[config.mk]
export PLATFORM = asap7
export DESIGN_NAME = pipe_hazard_ctrl
export DESIGN_NICKNAME = d
export VERILOG_FILES = /design/src/rtl/pipe_pkg.sv /design/src/rtl/fwd_select.sv /design/src/rtl/pipe_hazard_ctrl.sv
export SDC_FILE = /design/constraint.sdc
export NUM_CORES = 1
export LEC_CHECK = 0
export BUFFER_PORTS_ARGS = -buffer_cell BUFx2_ASAP7_75t_R
export CAP_MARGIN = 40
export CORE_ASPECT_RATIO = 1.25
export CORE_MARGIN = 0.5
export CORE_UTILIZATION = 27
export CORNER = BC
export CTS_BUF_LIST = BUFx16f_ASAP7_75t_R
export CTS_CLUSTER_DIAMETER = 30
export CTS_CLUSTER_SIZE = 16
export DETAILED_ROUTE_END_ITERATION = 16
export GPL_ROUTABILITY_DRIVEN = 0
export PLACE_DENSITY = 0.61
export SLEW_MARGIN = 10
export SYNTH_ARGS = -nofsm -noshare
export SYNTH_HDL_FRONTEND = slang
export SYNTH_SLANG_ARGS = --single-unit
[constraint.sdc]
# times in ps, capacitances in fF
create_clock -name clk -period 330 [get_ports clk]
set_clock_uncertainty 20 [all_clocks]
set_input_delay 33 -clock clk [delete_from_list [all_inputs] [get_ports clk]]
set_output_delay 33 -clock clk [all_outputs]
set_load 2 [all_outputs]
[src/rtl/pipe_pkg.sv]
// Shared constants and types for the pipeline hazard controller.
package pipe_pkg;

  localparam int unsigned DEF_REG_AW = 5;

  // EX operand source encodings
  localparam logic [1:0] FWD_RF  = 2'b00;
  localparam logic [1:0] FWD_WB  = 2'b01;
  localparam logic [1:0] FWD_MEM = 2'b10;

  // In-flight destination tracking slot at the default address width
  typedef struct packed {
    logic                  valid;
    logic                  wr_en;
    logic [DEF_REG_AW-1:0] wr_addr;
    logic                  is_load;
  } haz_slot_t;

endpackage

[src/rtl/fwd_select.sv]
// Priority compare of one EX source address against the MEM and WB slots.
module fwd_select
  import pipe_pkg::*;
#(
  parameter int unsigned REG_AW = DEF_REG_AW
) (
  input  logic [REG_AW-1:0] src_addr_i,
  input  logic              src_use_i,
  input  logic              mem_valid_i,
  input  logic              mem_wr_en_i,
  input  logic [REG_AW-1:0] mem_addr_i,
  input  logic              wb_valid_i,
  input  logic              wb_wr_en_i,
  input  logic [REG_AW-1:0] wb_addr_i,
  output logic [1:0]        fwd_sel_o
);

  // MEM wins over WB; register 0 never forwards
  always_comb begin
    fwd_sel_o = FWD_RF;
    if (src_use_i && (src_addr_i != '0)) begin
      if (mem_valid_i && mem_wr_en_i && (mem_addr_i == src_addr_i)) begin
        fwd_sel_o = FWD_MEM;
      end else if (wb_valid_i && wb_wr_en_i && (wb_addr_i == src_addr_i)) begin
        fwd_sel_o = FWD_WB;
      end
    end
  end

endmodule

[src/rtl/pipe_hazard_ctrl.sv]
// Stall/flush/forwarding controller for a 5-stage pipeline.
// Tracks EX/MEM/WB destinations internally; multiply occupies EX for MUL_LAT cycles.
// Optional perf counters enabled by defining HAZ_PERF_CNT_EN.
module pipe_hazard_ctrl
  import pipe_pkg::*;
#(
  parameter int unsigned REG_AW  = DEF_REG_AW,
  parameter int unsigned MUL_LAT = 4,
  parameter int unsigned CNT_W   = 32
) (
  input  logic              clk,
  input  logic              rst,
  input  logic              id_valid,
  input  logic [REG_AW-1:0] id_rs,
  input  logic [REG_AW-1:0] id_rt,
  input  logic              id_use_rs,
  input  logic              id_use_rt,
  input  logic              id_wr_en,
  input  logic [REG_AW-1:0] id_wr_addr,
  input  logic              id_is_load,
  input  logic              id_is_mul,
  input  logic              ex_br_taken,
  output logic              pc_write,
  output logic              ifid_write,
  output logic              ifid_flush,
  output logic              idex_bubble,
  output logic              exmem_bubble,
  output logic [1:0]        fwd_a,
  output logic [1:0]        fwd_b,
  output logic              ex_busy,
  output logic [CNT_W-1:0]  stall_cnt,
  output logic [CNT_W-1:0]  flush_cnt
);

  localparam int unsigned MUL_CNT_W = $clog2(MUL_LAT) + 1;

  typedef struct packed {
    logic              valid;
    logic              wr_en;
    logic [REG_AW-1:0] wr_addr;
    logic              is_load;
  } slot_t;

  typedef struct packed {
    logic [REG_AW-1:0] rs;
    logic [REG_AW-1:0] rt;
    logic              use_rs;
    logic              use_rt;
    logic              is_mul;
  } ex_src_t;

  slot_t                ex_q, ex_d, mem_q, mem_d, wb_q, wb_d;
  ex_src_t              ex_src_q, ex_src_d;
  logic [MUL_CNT_W-1:0] mul_cnt_q, mul_cnt_d;

  logic       busy_c;
  logic       load_use_c;
  logic       ex_wr_rs_c, ex_wr_rt_c;
  logic [1:0] fwd_a_raw_c, fwd_b_raw_c;
  logic       unused_slot_bits;

  assign unused_slot_bits = ^{mem_q.is_load, wb_q.is_load};

  // Hazard conditions seen from the current EX slot
  always_comb begin
    busy_c     = ex_q.valid && ex_src_q.is_mul &&
                 (mul_cnt_q < MUL_CNT_W'(MUL_LAT - 1));
    ex_wr_rs_c = ex_q.valid && ex_q.wr_en && (ex_q.wr_addr == id_rs) && (id_rs != '0);
    ex_wr_rt_c = ex_q.valid && ex_q.wr_en && (ex_q.wr_addr == id_rt) && (id_rt != '0);
    load_use_c = ex_q.is_load && id_valid &&
                 ((ex_wr_rs_c && id_use_rs) || (ex_wr_rt_c && id_use_rt));
  end

  fwd_select #(.REG_AW(REG_AW)) u_fwd_a (
    .src_addr_i  (ex_src_q.rs),
    .src_use_i   (ex_src_q.use_rs && ex_q.valid),
    .mem_valid_i (mem_q.valid),
    .mem_wr_en_i (mem_q.wr_en),
    .mem_addr_i  (mem_q.wr_addr),
    .wb_valid_i  (wb_q.valid),
    .wb_wr_en_i  (wb_q.wr_en),
    .wb_addr_i   (wb_q.wr_addr),
    .fwd_sel_o   (fwd_a_raw_c)
  );

  fwd_select #(.REG_AW(REG_AW)) u_fwd_b (
    .src_addr_i  (ex_src_q.rt),
    .src_use_i   (ex_src_q.use_rt && ex_q.valid),
    .mem_valid_i (mem_q.valid),
    .mem_wr_en_i (mem_q.wr_en),
    .mem_addr_i  (mem_q.wr_addr),
    .wb_valid_i  (wb_q.valid),
    .wb_wr_en_i  (wb_q.wr_en),
    .wb_addr_i   (wb_q.wr_addr),
    .fwd_sel_o   (fwd_b_raw_c)
  );

  // Priority busy > branch > load-use > normal: control outputs and slot shifting
  always_comb begin
    pc_write     = 1'b1;
    ifid_write   = 1'b1;
    ifid_flush   = 1'b0;
    idex_bubble  = 1'b0;
    exmem_bubble = 1'b0;
    ex_busy      = 1'b0;
    fwd_a        = fwd_a_raw_c;
    fwd_b        = fwd_b_raw_c;
    ex_d         = ex_q;
    ex_src_d     = ex_src_q;
    mem_d        = mem_q;
    wb_d         = wb_q;
    mul_cnt_d    = mul_cnt_q;

    if (busy_c) begin
      // Operands were latched on the first EX cycle, so no forwarding now
      ex_busy      = 1'b1;
      pc_write     = 1'b0;
      ifid_write   = 1'b0;
      exmem_bubble = 1'b1;
      fwd_a        = FWD_RF;
      fwd_b        = FWD_RF;
      mem_d        = '0;
      wb_d         = mem_q;
      mul_cnt_d    = mul_cnt_q + MUL_CNT_W'(1);
    end else begin
      mem_d     = ex_q;
      wb_d      = mem_q;
      mul_cnt_d = '0;
      if (ex_br_taken) begin
        ifid_flush  = 1'b1;
        idex_bubble = 1'b1;
        ex_d        = '0;
        ex_src_d    = '0;
      end else if (load_use_c) begin
        pc_write    = 1'b0;
        ifid_write  = 1'b0;
        idex_bubble = 1'b1;
        ex_d        = '0;
        ex_src_d    = '0;
      end else begin
        ex_d.valid      = id_valid;
        ex_d.wr_en      = id_wr_en;
        ex_d.wr_addr    = id_wr_addr;
        ex_d.is_load    = id_is_load;
        ex_src_d.rs     = id_rs;
        ex_src_d.rt     = id_rt;
        ex_src_d.use_rs = id_use_rs;
        ex_src_d.use_rt = id_use_rt;
        ex_src_d.is_mul = id_is_mul;
      end
    end
  end

  // Shadow slot and multiply counter registers
  always_ff @(posedge clk) begin
    if (rst) begin
      ex_q      <= '0;
      ex_src_q  <= '0;
      mem_q     <= '0;
      wb_q      <= '0;
      mul_cnt_q <= '0;
    end else begin
      ex_q      <= ex_d;
      ex_src_q  <= ex_src_d;
      mem_q     <= mem_d;
      wb_q      <= wb_d;
      mul_cnt_q <= mul_cnt_d;
    end
  end

`ifdef HAZ_PERF_CNT_EN
  logic             stall_evt_c, flush_evt_c;
  logic [CNT_W-1:0] stall_cnt_q, flush_cnt_q;

  assign stall_evt_c = busy_c || (!ex_br_taken && load_use_c);
  assign flush_evt_c = !busy_c && ex_br_taken;

  // Free-running wrap-around perf counters
  always_ff @(posedge clk) begin
    if (rst) begin
      stall_cnt_q <= '0;
      flush_cnt_q <= '0;
    end else begin
      if (stall_evt_c) stall_cnt_q <= stall_cnt_q + CNT_W'(1);
      if (flush_evt_c) flush_cnt_q <= flush_cnt_q + CNT_W'(1);
    end
  end

  assign stall_cnt = stall_cnt_q;
  assign flush_cnt = flush_cnt_q;
`else
  assign stall_cnt = '0;
  assign flush_cnt = '0;
`endif

endmodule

==> results of run 1 <==
per-layer routing:
metal	up-vias	track usage, %	part of all wire [%]
M2	1082	10.4	36
M3	144	10.5	50
M6	0	0	0
M4	44	1.78	8.6
M7	-	0	0
M1	832	-	-
M5	0	2.06	4.9
report_power, final:
part	internal [mW]	switching [mW]	total, mW
Clock	0.142	0.0761	0.218
Combinational	0.0280	0.0326	0.0606
Sequential	0.181	0.00622	0.187
Total	0.350	0.115	0.465
cell families after synthesis:
kind of cell	after synthesis	synth area share, %
simple gates	67	19.2
flops	38	34.1
buf+inv	105	21.7
xor+xnor	26	13.0
compound gates	34	11.9
other cells	1	0.135
cells in the final DEF, fill, tap and decap left out:
cell / n
BUFx3_ASAP7_75t_R: 2
XNOR2x1_ASAP7_75t_R: 4
AND2x2_ASAP7_75t_R: 6
OA21x2_ASAP7_75t_R: 4
NOR3x1_ASAP7_75t_R: 1
BUFx16f_ASAP7_75t_R: 5
AND4x1_ASAP7_75t_R: 2
AND5x1_ASAP7_75t_R: 2
OR5x1_ASAP7_75t_R: 2
NOR2x1_ASAP7_75t_R: 13
DFFHQNx1_ASAP7_75t_R: 38
INVx2_ASAP7_75t_R: 2
INVx1_ASAP7_75t_R: 26
AO21x1_ASAP7_75t_R: 3
AOI211x1_ASAP7_75t_R: 1
AND3x1_ASAP7_75t_R: 26
XNOR2x2_ASAP7_75t_R: 15
AOI21x1_ASAP7_75t_R: 3
OR2x2_ASAP7_75t_R: 2
NAND2x1_ASAP7_75t_R: 2
TIELOx1_ASAP7_75t_R: 65
INVx3_ASAP7_75t_R: 2
OA211x2_ASAP7_75t_R: 2
AO32x1_ASAP7_75t_R: 19
OR4x1_ASAP7_75t_R: 11
OAI21x1_ASAP7_75t_R: 2
XOR2x2_ASAP7_75t_R: 7
BUFx2_ASAP7_75t_R: 33
critical path, cell delays in order (launching register included):
cell and delay [ps]:
DFFHQNx1_ASAP7_75t_R 48, AND2x2_ASAP7_75t_R 23, OR4x1_ASAP7_75t_R 24, OR5x1_ASAP7_75t_R 35, OA21x2_ASAP7_75t_R 32, OA21x2_ASAP7_75t_R 26, BUFx2_ASAP7_75t_R 16
cell usage after synthesis (all sizes together):
cell / count / area share (%)
OR5: 2 / 0.72
AND5: 2 / 0.72
AND4: 2 / 0.63
BUF: 78 / 18
XNOR2: 19 / 9.6
OAI21: 2 / 0.72
OR4: 11 / 3.5
NAND2: 2 / 0.54
NOR2: 13 / 3.5
AND2: 6 / 1.6
AOI211: 1 / 0.54
OA211: 2 / 0.72
OR2: 2 / 0.54
OA21: 4 / 1.3
AO21: 3 / 0.81
NOR3: 1 / 0.49
AOI21: 3 / 1.1
AND3: 26 / 7.0
DFFHQN: 38 / 34
TIELO: 1 / 0.13
XOR2: 7 / 3.5
AO32: 19 / 6.8
INV: 27 / 3.7
worst max-delay path by stage:
stage | from | to | slack [ps] | cells after the start
after floorplan | ex_q[1] | pc_write | 84 | 7
after global placement | ex_q[1] | ifid_write | 77 | 6
after detailed placement | ex_q[1] | pc_write | 75 | 6
after CTS | ex_q[1] | pc_write | 41 | 6
after global routing | ex_q[1] | pc_write | 33 | 6
final | ex_q[1] | ifid_write | 41 | 6
through the flow:
stage                     hold WS (ps)  util [%]
after global routing              2.18      30.7
after floorplan                   14.8         -
after CTS                         2.93      30.7
after global placement            15.8      29.2
after detailed placement          16.4      29.2
final                             2.46      30.7
sequential cells by signal, summed over array words and instances (netlist names):
name       cells
ex_src_q      13
ex_q           8
mem_q          7
wb_q           7
mul_cnt_q      3
cell type report:
cell class	instances	share of cell area, %
Multi-Input combinational cell	127	39.3
Clock buffer	5	4.40
Tie cell	65	7.79
Timing Repair Buffer	35	7.07
Sequential cell	38	30.4
Clock inverter	3	0.560
Tap cell	90	7.19
Inverter	27	3.28
==> results, run 1 <==
- In this run the worst hold path is classified as primary input to flop.
- The sum of net half-perimeters after detailed placement is 467 um.
- Pin placement for this block handled 98 I/O pins.
- The core outline area is 119 um2.
- The number of slew-limit violations in the final report is 0.
- From bottom edge to top edge, the die measures 13.3 um.
- The post-layout net count is 323.
- The mapped netlist covers 32.5 um2.
- Wire segments on M4 add up to 51 um in the final route.
- The first global-routing pass estimated 916 um of wire.
- The top fanout value on the critical path is 21.
- The count of standard-cell rows is 45.
- The required time at the worst-slack endpoint is 277 ps.
- Synthesis instantiated 27 different standard cells from the library.
- The source of the worst hold timing path is rst.
- Summed over all nets, wire length on M3 after detailed routing comes to 296 um.
- The number of buffers created by CTS is 5.
- The number of gates resized after CTS was 0.
- The area growth from synthesis to layout is 12.2%.
- The multi-input combinational cells in the finished layout cover a total of 14.3 um2.
- In the post-route analysis, the smallest setup slack over all paths is 41.3 ps.
- For this configuration, the core starts out at a cell density of 27.4%.
- Across the run, the number of max-cap violations was 0.
- The post-place setup slack is 75.1 ps.
- The final critical path takes up 87.5% of the cycle.
- The kind of critical path is flop to output pin.
- Across all layers, the routed design uses 2,102 vias.
- The CTS tree is built.
- Summed over all layers, the global routing overflow is 0.
- The count of routing violations after the opening detailed-route iteration is 51.
- The routed design could run at a clock period as short as 289 ps.
- The count of buffers inserted at the top-level ports is 33.
- The leakage power is 20.3 nW.
- After routing the design area is 36.5 um2.
- The die outline width is 10.8 um.
- For the worst setup path, the data arrival time is 236 ps.
- Cells with a size suffix above 1 make up 26.7% of the layout.
- The kind of capture point of the worst setup path is an output pin.
- The mean post-synth cell area is 0.120 um2.
- The capture instance of the worst register-to-register path is ex_src_q[7].
- The worst slew margin relative to its limit is 64.3%.
- The number of antenna diodes in the final layout is 0.
- The number of cells on the worst reg-to-reg path is 5.
- The total power per unit cell area is 12,800 nW/um2.
- Dividing the detail-routed wire length by the instance count gives 1.52 um.
- Counting instances, the worst hold path has a depth of 2.
- The count of TritonRoute iterations in the first routing pass is 3.
- The fmax is 3460 MHz.
- The post-CTS clock slew at the launch and capture registers of the worst setup and hold paths is 9 ps.
- The hold buffer count at CTS is 0.
- The number of clock sinks is 38.
- The run finished with clean final reports.
- The clock passes through at most 2 buffers.
- The routed via count divided by cell count is 5.39.
- The number of global-route vias before repair is 2,011.
- After synthesis the netlist holds a flip-flop and latch count of 38.
- In the final timing run, aggregate negative setup slack is 0 ps.
- The startpoint kind of the worst setup timing path is a flop.
- Once placement completed, the tool counted placed cells totaling 382.
- The maximum level of the CTS H-tree is 2.
- The overall die area is 144 um2.
- The maximum VDD drop is 3980 uV.
- In the routed design, unresolved DRC markers number 0.
- The pin count of the biggest net entering global routing is 30.
- The number of buffers added for setup after CTS is 0.
- Once layout is complete, the cells apart from fillers number 390.
- The number of antenna-violating nets in the routed design is 0.
- Setup repair after global routing left no endpoint under its margin.
- Registers take 11.1 um2.
- The placement-stage cell area is 34.7 um2.
- The overall power of the completed layout is 465 uW.
- The end point of the worst hold path is wb_q[5].
- For the worst-skew pair, the clock arrives at the later sink with an insertion delay of 31 ps.
- After synthesis, flip-flops and latches occupy 34.1% of the total area.
- The root buffer selected by CTS is BUFx16f_ASAP7_75t_R.
- The cell count after synthesis is 271.
- After detailed routing, the wire length on M2 is 214 um.
- The worst register-to-register path begins at mul_cnt_q[0].
- For this run, the total global-route usage over all layers was measured as 5.12%.
- The number of fill cells is 571.
- The register-to-register setup slack is 107 ps.
- The final-report setup violation count is 0.
- For this run, the number of Yosys warnings is 1.
- At the pin with the least slew margin, the transition time is 114 ps.
- The final number of hold-violating endpoints is 0.
- After detailed routing, the total wire length is 591 um.
(Power assumes the default switching activity.)
==> run 2: changes to the inputs <==
--- a/config.mk
+++ b/config.mk
@@ -11,7 +11,7 @@
 export CORE_MARGIN = 0.5
 export CORE_UTILIZATION = 27
 export CORNER = BC
-export CTS_BUF_LIST = BUFx16f_ASAP7_75t_R
+export CTS_BUF_LIST = BUFx4_ASAP7_75t_R
 export CTS_CLUSTER_DIAMETER = 30
 export CTS_CLUSTER_SIZE = 16
 export DETAILED_ROUTE_END_ITERATION = 16
==> constraint.sdc (replaced) <==
# times in ps, capacitances in fF
create_clock -name clk -period 285 [get_ports clk]
set_clock_uncertainty 20 [all_clocks]
set_input_delay 28.5 -clock clk [delete_from_list [all_inputs] [get_ports clk]]
set_output_delay 28.5 -clock clk [all_outputs]
set_load 2 [all_outputs]
==> run 2 against run 1 <==
Effect of this change: non-clock buffer count up 26; hold slack worse by 1.8 ps; core utilization increased by 0.63 points; worst setup slack got worse by 31 ps; flip-flop and latch count unchanged; sequential power is 14% higher; count of clock-buffer cells in the layout is the same; wire length grew 4.1%; sequential share of layout area down 0.61 points; cell count grew 6.4%; critical path depth did not move.
==> results, run 2 (synthesis gave the netlist of run 1 again) <==
- The starting density of the core came to 27.4% (unchanged).
- The total power per unit cell area was 10,800 nW/um2 (was 12,800 nW/um2).
- The number of antenna-violating nets in the routed design was 0 (unchanged).
- Of the available clock period, the critical path in the final layout requires 96.3%.
- The worst min-delay path class is primary input to flop (unchanged).
- The arrival time at the worst endpoint came to 226 ps (was 236 ps).
- The core outline area is 119 um2 (unchanged).
- The transition at the pin with the smallest max-transition slack was 115 ps (was 114 ps).
- The maximum VDD drop is 2820 uV (was 3980 uV).
- The final number of hold-violating endpoints is 0 (unchanged).
- The post-layout net count is 349 (was 323).
- Most used cells in the layout excluding fill and tap cells: TIELOx1_ASAP7_75t_R, BUFx2_ASAP7_75t_R, DFFHQNx1_ASAP7_75t_R (was TIELOx1_ASAP7_75t_R, DFFHQNx1_ASAP7_75t_R, BUFx2_ASAP7_75t_R).
- The critical path's largest stage delay is 50 ps (was 48 ps).
- The post-CTS clock slew at the launch and capture registers of the worst setup and hold paths is 17 ps (was 9 ps).
- The maximum level of the CTS H-tree is 2 (unchanged).
- The count of buffers inserted at the top-level ports was 33 (unchanged).
- The cell at the slowest stage of the critical path is DFFHQNx1_ASAP7_75t_R (unchanged).
- For this run, the top clock speed supported by timing is 3640 MHz.
- The smallest setup slack after layout came to 10.5 ps (was 41.3 ps).
- The count of maximum capacitance violations is 0 (unchanged).
- Largest registers: ex_src_q: 13 flops, ex_q: 8 flops (unchanged).
- The overall die area was 144 um2 (unchanged).
- The wire length of the first global-routing pass is 981 um (was 916 um).
- The overall die height came to 13.3 um (unchanged).
- The post-place setup slack is 56.1 ps (was 75.1 ps).
- Cell Chain, Critical Path: AND2x2 -> OR4x1 -> OR5x1 -> OA21x2 -> OA21x2 -> BUFx2 (unchanged).
- The pin count of the biggest net entering global routing is 29 (was 30).
- The total routing resource utilization after global routing is 5.31% (was 5.12%).
- The CTS tree is built (unchanged).
- The final instance area is 37.2 um2 (was 36.5 um2).
- The final antenna diode count is 0 (unchanged).
- The number of buffers created by CTS is 5 (unchanged).
- The kind of capture point of the worst setup path is an output pin (unchanged).
- The final sum of negative setup slack is 0 ps (unchanged).
- The kind of critical path is flop to output pin (unchanged).
- The worst slew margin relative to its limit came to 64.2% (was 64.3%).
- The proportion of layout cells with a drive suffix above 1 came to 32.3% (was 26.7%).
- After layout, the minimum clock period comes to 275 ps.
- The most common library cell in the layout ignoring fill and taps is TIELOx1_ASAP7_75t_R (unchanged).
- The number of slew-limit violations in the final report is 0 (unchanged).
- Result of the run: finished clean (unchanged).
- The post-route DRC violation count came to 0 (unchanged).
- The number of global-route vias before repair is 2,245 (was 2,011).
- The clock latency on the worst-skew pair is 41 ps (was 31 ps).
- The register with the highest flop count is ex_src_q (unchanged).
- The count of TritonRoute iterations in the first routing pass came to 4 (was 3).
- The number of clock sinks is 38 (unchanged).
- The die outline width was 10.8 um (unchanged).
- The placement-stage cell area is 34.8 um2 (was 34.7 um2).
- The required time at the worst-slack endpoint is 237 ps (was 277 ps).
- The count of routing violations after the opening detailed-route iteration is 60 (was 51).
- The number of placed I/O pins came to 98 (unchanged).
- Setup repair after global routing missed its margin: no (unchanged).
- The startpoint kind of the worst setup timing path is a flop (unchanged).
- The most numerous cell on the critical path is OA21x2_ASAP7_75t_R (unchanged).
- The routed wire length came to 615 um (was 591 um).
- The root buffer selected by CTS is BUFx4_ASAP7_75t_R (was BUFx16f_ASAP7_75t_R).
- The top fanout value on the critical path is 5 (was 21).
- The count of standard-cell rows was 45 (unchanged).
- The area growth from synthesis to layout is 14.5% (was 12.2%).
- The wire length per cell is 1.48 um (was 1.52 um).
- The flip-flop count of the largest register, all copies and words added is 13 (unchanged).
- The routed via count divided by cell count came to 5.31 (was 5.39).
- The final global-route overflow total came to 0 (unchanged).
- The final-report setup violation count was 0 (unchanged).
- The sum of net half-perimeters after detailed placement came to 474 um (was 467 um).
- The total number of vias is 2,204 (was 2,102).
- The leakage power was 20.4 nW (was 20.3 nW).
- The maximum root-to-sink buffer count is 2 (unchanged).
- The register-to-register setup slack is 61 ps (was 107 ps).
- The number of resized instances in the post-cts repair step is 0 (unchanged).
==> run 2: worst max-delay path: cells and delay by family (launching register included) <==
family | cells | cell delay [ps]
AOI/OAI and AO/OA | 2 | 37
buffers and inverters | 1 | 15
DFF | 1 | 50
and+or+nand+nor | 3 | 82
==> run 2: stage by stage <==
step                      util [%]  hold WS, ps  power, mW  std cells
after floorplan                  -         14.8      0.296        335
after global placement        29.3         15.7      0.291        384
after detailed placement      29.3         15.9      0.291        384
after CTS                     31.2        0.163      0.403        413
after global routing          31.3        0.112      0.414        415
final                         31.3        0.647      0.403        415
==> run 2: what timing repair did <==
| item | in CTS | in global routing |
|---|---|---|
| hold buffers | 22 | 2 |
| setup buffers | 0 | 0 |
| endpoints found under the hold margin | 28 | 2 |
==> run 2: area by class of cell <==
| type | count | area, um2 |
|---|---|---|
| Clock buffer | 5 | 0.510 |
| Clock inverter | 2 | 0.117 |
| Fill cell | 584 | 81.5 |
| Inverter | 27 | 1.20 |
| Multi-Input combinational cell | 127 | 14.3 |
| Sequential cell | 38 | 11.1 |
| Tap cell | 90 | 2.62 |
| Tie cell | 65 | 2.84 |
| Timing Repair Buffer | 61 | 4.51 |
==> run 2: per-layer routing <==
| layer | vias to the layer above | part of all wire (%) | track usage (%) | routed length [um] |
|---|---|---|---|---|
| M5 | 0 | 4.7 | 1.83 | 29 |
| M6 | 0 | 0 | 0 | 0 |
| M3 | 146 | 50 | 11.2 | 310 |
| M7 | - | 0 | 0 | 0 |
| M4 | 47 | 8.0 | 1.37 | 49 |
| M2 | 1128 | 37 | 11.2 | 226 |
| M1 | 883 | - | - | - |
==> run 2: power breakdown <==
part           internal [mW]  leakage [nW]  switching, mW
clock network         0.0445         0.446         0.0670
registers              0.207          6.20        0.00737
logic                 0.0379          13.7         0.0398
==> run 2: worst paths after layout <==
path / depth (start not counted) / start / endpoint
max: 6 / ex_q[1] / ifid_write
min reg2reg: 1 / mem_q[7] / wb_q[7]
min: 4 / id_wr_addr[3] / ex_q[4]
max reg2reg: 6 / ex_q[1] / ex_src_q[3]
==> run 3: changes to the inputs <==
--- a/config.mk
+++ b/config.mk
@@ -5,6 +5,7 @@
 export SDC_FILE = /design/constraint.sdc
 export NUM_CORES = 1
 export LEC_CHECK = 0
+export ABC_AREA = 1
 export BUFFER_PORTS_ARGS = -buffer_cell BUFx2_ASAP7_75t_R
 export CAP_MARGIN = 40
 export CORE_ASPECT_RATIO = 1.25
@@ -16,6 +17,7 @@
 export CTS_CLUSTER_SIZE = 16
 export DETAILED_ROUTE_END_ITERATION = 16
 export GPL_ROUTABILITY_DRIVEN = 0
+export HOLD_SLACK_MARGIN = 10.0
 export PLACE_DENSITY = 0.61
 export SLEW_MARGIN = 10
 export SYNTH_ARGS = -nofsm -noshare
==> run 3 against run 2 <==
Effect of this change: clock power increased by 9.8%; combinational power increased by 19%; wire length decreased by 2.0%; die area increased by 6.3%; sequential power about the same; first-iteration DRC count decreased by 58%; core utilization increased by 3.0 points; worst setup slack improved by 13 ps; critical endpoint is now idex_bubble.
==> results, run 3 <==
- The final number of hold-violating endpoints is 0 (unchanged).
- The number of distinct library cell variants in the gate-level netlist after synthesis is 27 (unchanged).
- The final instance area is 43.0 um2 (was 37.2 um2).
- The post-synthesis xor/xnor area fraction is 11.6% (was 13.0%).
- The cell count after synthesis is 293 (was 271).
- The count of routing violations after the opening detailed-route iteration came to 25 (was 60).
- The area taken by multi-input logic gates is 17.1 um2 (was 14.3 um2).
- The overall die area is 153 um2 (was 144 um2).
- The total number of vias is 2,276 (was 2,204).
- The main combinational cell family by area after synthesis is simple AND/OR/NAND/NOR gates (was buffers and inverters).
- The die outline width is 11.1 um (was 10.8 um).
- The M2 wire length is 217 um (was 226 um).
- The compound-gate portion of the synthesized area came to 9.90% (was 11.9%).
- The kind of capture point of the worst setup path is an output pin (unchanged).
- The count of maximum capacitance violations is 0 (unchanged).
- Most area-consuming cells after synthesis: DFFHQNx1_ASAP7_75t_R, BUFx2_ASAP7_75t_R, NAND2x1_ASAP7_75t_R (was DFFHQNx1_ASAP7_75t_R, BUFx2_ASAP7_75t_R, XNOR2x2_ASAP7_75t_R).
- The number of buffers created by CTS was 5 (unchanged).
- The number of slew-limit violations in the final report is 0 (unchanged).
- The wire length per cell is 1.24 um (was 1.48 um).
- The post-route DRC violation count is 0 (unchanged).
- The final sum of negative setup slack is 0 ps (unchanged).
- The count of buffers inserted at the top-level ports is 33 (unchanged).
- The routed wire length came to 603 um (was 615 um).
- The most repeated cell in the gate-level netlist after synthesis was BUFx2_ASAP7_75t_R (unchanged).
- The topmost layer with routed signal wires is M5 (unchanged).
- Commonest cells post-synth: BUFx2_ASAP7_75t_R, DFFHQNx1_ASAP7_75t_R, NAND2x1_ASAP7_75t_R, NOR2x1_ASAP7_75t_R, OAI21x1_ASAP7_75t_R (was BUFx2_ASAP7_75t_R, DFFHQNx1_ASAP7_75t_R, AND3x1_ASAP7_75t_R, INVx1_ASAP7_75t_R, AO32x1_ASAP7_75t_R).
- The share of synthesized cell area in and, or, nand and nor gates came to 27.6% (was 19.2%).
- The sum of net half-perimeters after detailed placement came to 474 um (about the same).
- The root buffer selected by CTS is BUFx4_ASAP7_75t_R (unchanged).
- The CTS tree is built (unchanged).
- The count of TritonRoute iterations in the first routing pass is 2 (was 4).
- The number of clock sinks is 38 (unchanged).
- The final antenna diode count is 0 (unchanged).
- The post-CTS clock slew at the launch and capture registers of the worst setup and hold paths is 18 ps (was 17 ps).
- The maximum root-to-sink buffer count is 2 (unchanged).
- The mean post-synth cell area is 0.119 um2 (was 0.120 um2).
- The clock latency on the worst-skew pair came to 42 ps (was 41 ps).
- The pin count of the biggest net entering global routing is 22 (was 29).
- The share of the clock period used by the worst path after layout was 91.7% (was 96.3%).
- The smallest setup slack after layout is 23.6 ps (was 10.5 ps).
- The share of flip-flops with an asynchronous set or reset is 0% (unchanged).
- The maximum level of the CTS H-tree is 2 (unchanged).
- Largest registers: ex_src_q: 13 flops, ex_q: 8 flops (unchanged).
- The number of fill cells is 666 (was 584).
- The dominant register cell in the synthesized netlist is DFFHQNx1_ASAP7_75t_R (unchanged).
- The final hold slack is 11.2 ps (was 0.647 ps).
- The leakage power is 25.1 nW (was 20.4 nW).
- The number of resized instances in the post-cts repair step came to 0 (unchanged).
- The area share of fa/ha/maj cells after synthesis is 0% (unchanged).
- The register with the highest flop count was ex_src_q (unchanged).
- The startpoint kind of the worst setup timing path was a flop (unchanged).
- Most used cells in the layout excluding fill and tap cells: BUFx2_ASAP7_75t_R, TIELOx1_ASAP7_75t_R, NAND2x1_ASAP7_75t_R, DFFHQNx1_ASAP7_75t_R, NOR2x1_ASAP7_75t_R (was TIELOx1_ASAP7_75t_R, BUFx2_ASAP7_75t_R, DFFHQNx1_ASAP7_75t_R).
- The proportion of layout cells with a drive suffix above 1 came to 39.8% (was 32.3%).
- The fmax is 3830 MHz (was 3640 MHz).
- The number of global-route vias before repair is 2,366 (was 2,245).
- The core outline area is 125 um2 (was 119 um2).
- The total routing resource utilization after global routing is 4.96% (was 5.31%).
- The starting density of the core is 27.7% (was 27.4%).
- The most common library cell in the layout ignoring fill and taps is BUFx2_ASAP7_75t_R (was TIELOx1_ASAP7_75t_R).
- The sequential fraction of the synthesis area is 31.9% (was 34.1%).
- The wire length of the first global-routing pass was 980 um (was 981 um).
- The maximum VDD drop is 2630 uV (was 2820 uV).
- The kind of critical path is flop to output pin (unchanged).
- The summed instance area of the synthesized netlist is 34.8 um2 (was 32.5 um2).
- The count of standard-cell rows is 46 (was 45).
- The wire length on M4 is 42 um (was 49 um).
- The overall die height came to 13.7 um (was 13.3 um).
- Result of the run: finished clean (unchanged).
- The transition at the pin with the smallest max-transition slack was 82.6 ps (was 115 ps).
- The final standard cell count with taps included and fillers excluded is 486 (was 415).
- The area growth from synthesis to layout is 23.8% (was 14.5%).
- The share of Yosys cell area claimed by the top area cell type is 31.9% (was 34.1%).
- The cell count after placement is 410 (was 384).
- The required time at the worst-slack endpoint was 237 ps (about the same).
- The flip-flop and latch count after synthesis is 38 (unchanged).
- The top cell type by total area after synthesis is DFFHQNx1_ASAP7_75t_R (unchanged).
- The Yosys warning count was 1 (unchanged).
- The worst min-delay path class is primary input to flop (unchanged).
- The arrival time at the worst endpoint was 213 ps (was 226 ps).
- The total power per unit cell area came to 9980 nW/um2 (was 10,800 nW/um2).
- The final global-route overflow total came to 0 (unchanged).
- The final-report setup violation count is 0 (unchanged).
- The post-place setup slack was 48.8 ps (was 56.1 ps).
- The worst slew margin relative to its limit is 74.2% (was 64.2%).
- Setup repair after global routing missed its margin: no (unchanged).
- The number of antenna-violating nets in the routed design was 0 (unchanged).
- The number of placed I/O pins came to 98 (unchanged).
- The post-layout net count came to 417 (was 349).
- The storage element area was 11.1 um2 (unchanged).
- The minimum period implied by the final worst setup slack is 261 ps (was 275 ps).
- The flip-flop count of the largest register, all copies and words added is 13 (unchanged).
- The top fanout value on the critical path is 3 (was 5).
- The M3 routed wirelength is 312 um (was 310 um).
- The placement-stage cell area came to 37.2 um2 (was 34.8 um2).
- The routed via count divided by cell count came to 4.68 (was 5.31).
-- run 3: worst max-delay path: stages (launching register included) --
cell and delay, ps:
DFFHQNx1_ASAP7_75t_R 51, NOR2x2_ASAP7_75t_R 16, NAND2x1_ASAP7_75t_R 12, NOR2x1_ASAP7_75t_R 10, NAND3x1_ASAP7_75t_R 16, NOR2x1_ASAP7_75t_R 11, OAI21x1_ASAP7_75t_R 15, NAND2x2_ASAP7_75t_R 8
AND2x2_ASAP7_75t_R 15, BUFx2_ASAP7_75t_R 15
-- run 3: power by group --
group	switching (mW)	internal, mW
combinational	0.0474	0.0448
clock	0.0741	0.0487
sequential	0.00783	0.207
total	0.129	0.300
-- run 3: metrics by stage --
| stage | total power, mW | utilization (%) |
|---|---|---|
| finish | 0.429 | 34.3 |
| global route | 0.442 | 34.3 |
| CTS | 0.431 | 34.0 |
| detailed placement | 0.294 | 29.7 |
| global placement | 0.294 | 29.7 |
| floorplan | 0.300 | - |
-- run 3: final cells by class --
cell class / count / area share (%)
multi-input cells: 159 / 39.7
repair buffers: 103 / 17.8
flip-flops and latches: 38 / 25.8
inverters: 21 / 2.17
clock inverters: 3 / 0.576
well taps: 92 / 6.24
clock buffers: 5 / 1.19
tie cells: 65 / 6.61
-- run 3: what timing repair did --
action | CTS | global route
hold buffers | 64 | 0
endpoints found under the hold margin | 32 | 0
setup buffers | 0 | 4
setup endpoints to repair | 0 | 1
-- run 3: cell families after synthesis --
kind of cell	after synthesis
compound gates	30
other cells	1
buf+inv	95
flops	38
xor+xnor	25
simple gates	104
-- run 3: final timing paths --
path / from / cells past startpoint / end / slack (ps)
min: id_rt[4] / 5 / ex_src_q[7] / 11
min reg2reg: mul_cnt_q[1] / 1 / mul_cnt_q[1] / 18
max: ex_q[6] / 9 / idex_bubble / 24
max reg2reg: ex_q[7] / 9 / ex_src_q[3] / 50
-- run 3: routing by layer --
metal | track usage [%] | vias up
M3 | 10.9 | 123
M1 | - | 976
M4 | 1.52 | 46
M2 | 9.46 | 1131
M6 | 0 | 0
M5 | 1.99 | 0
M7 | 0 | -
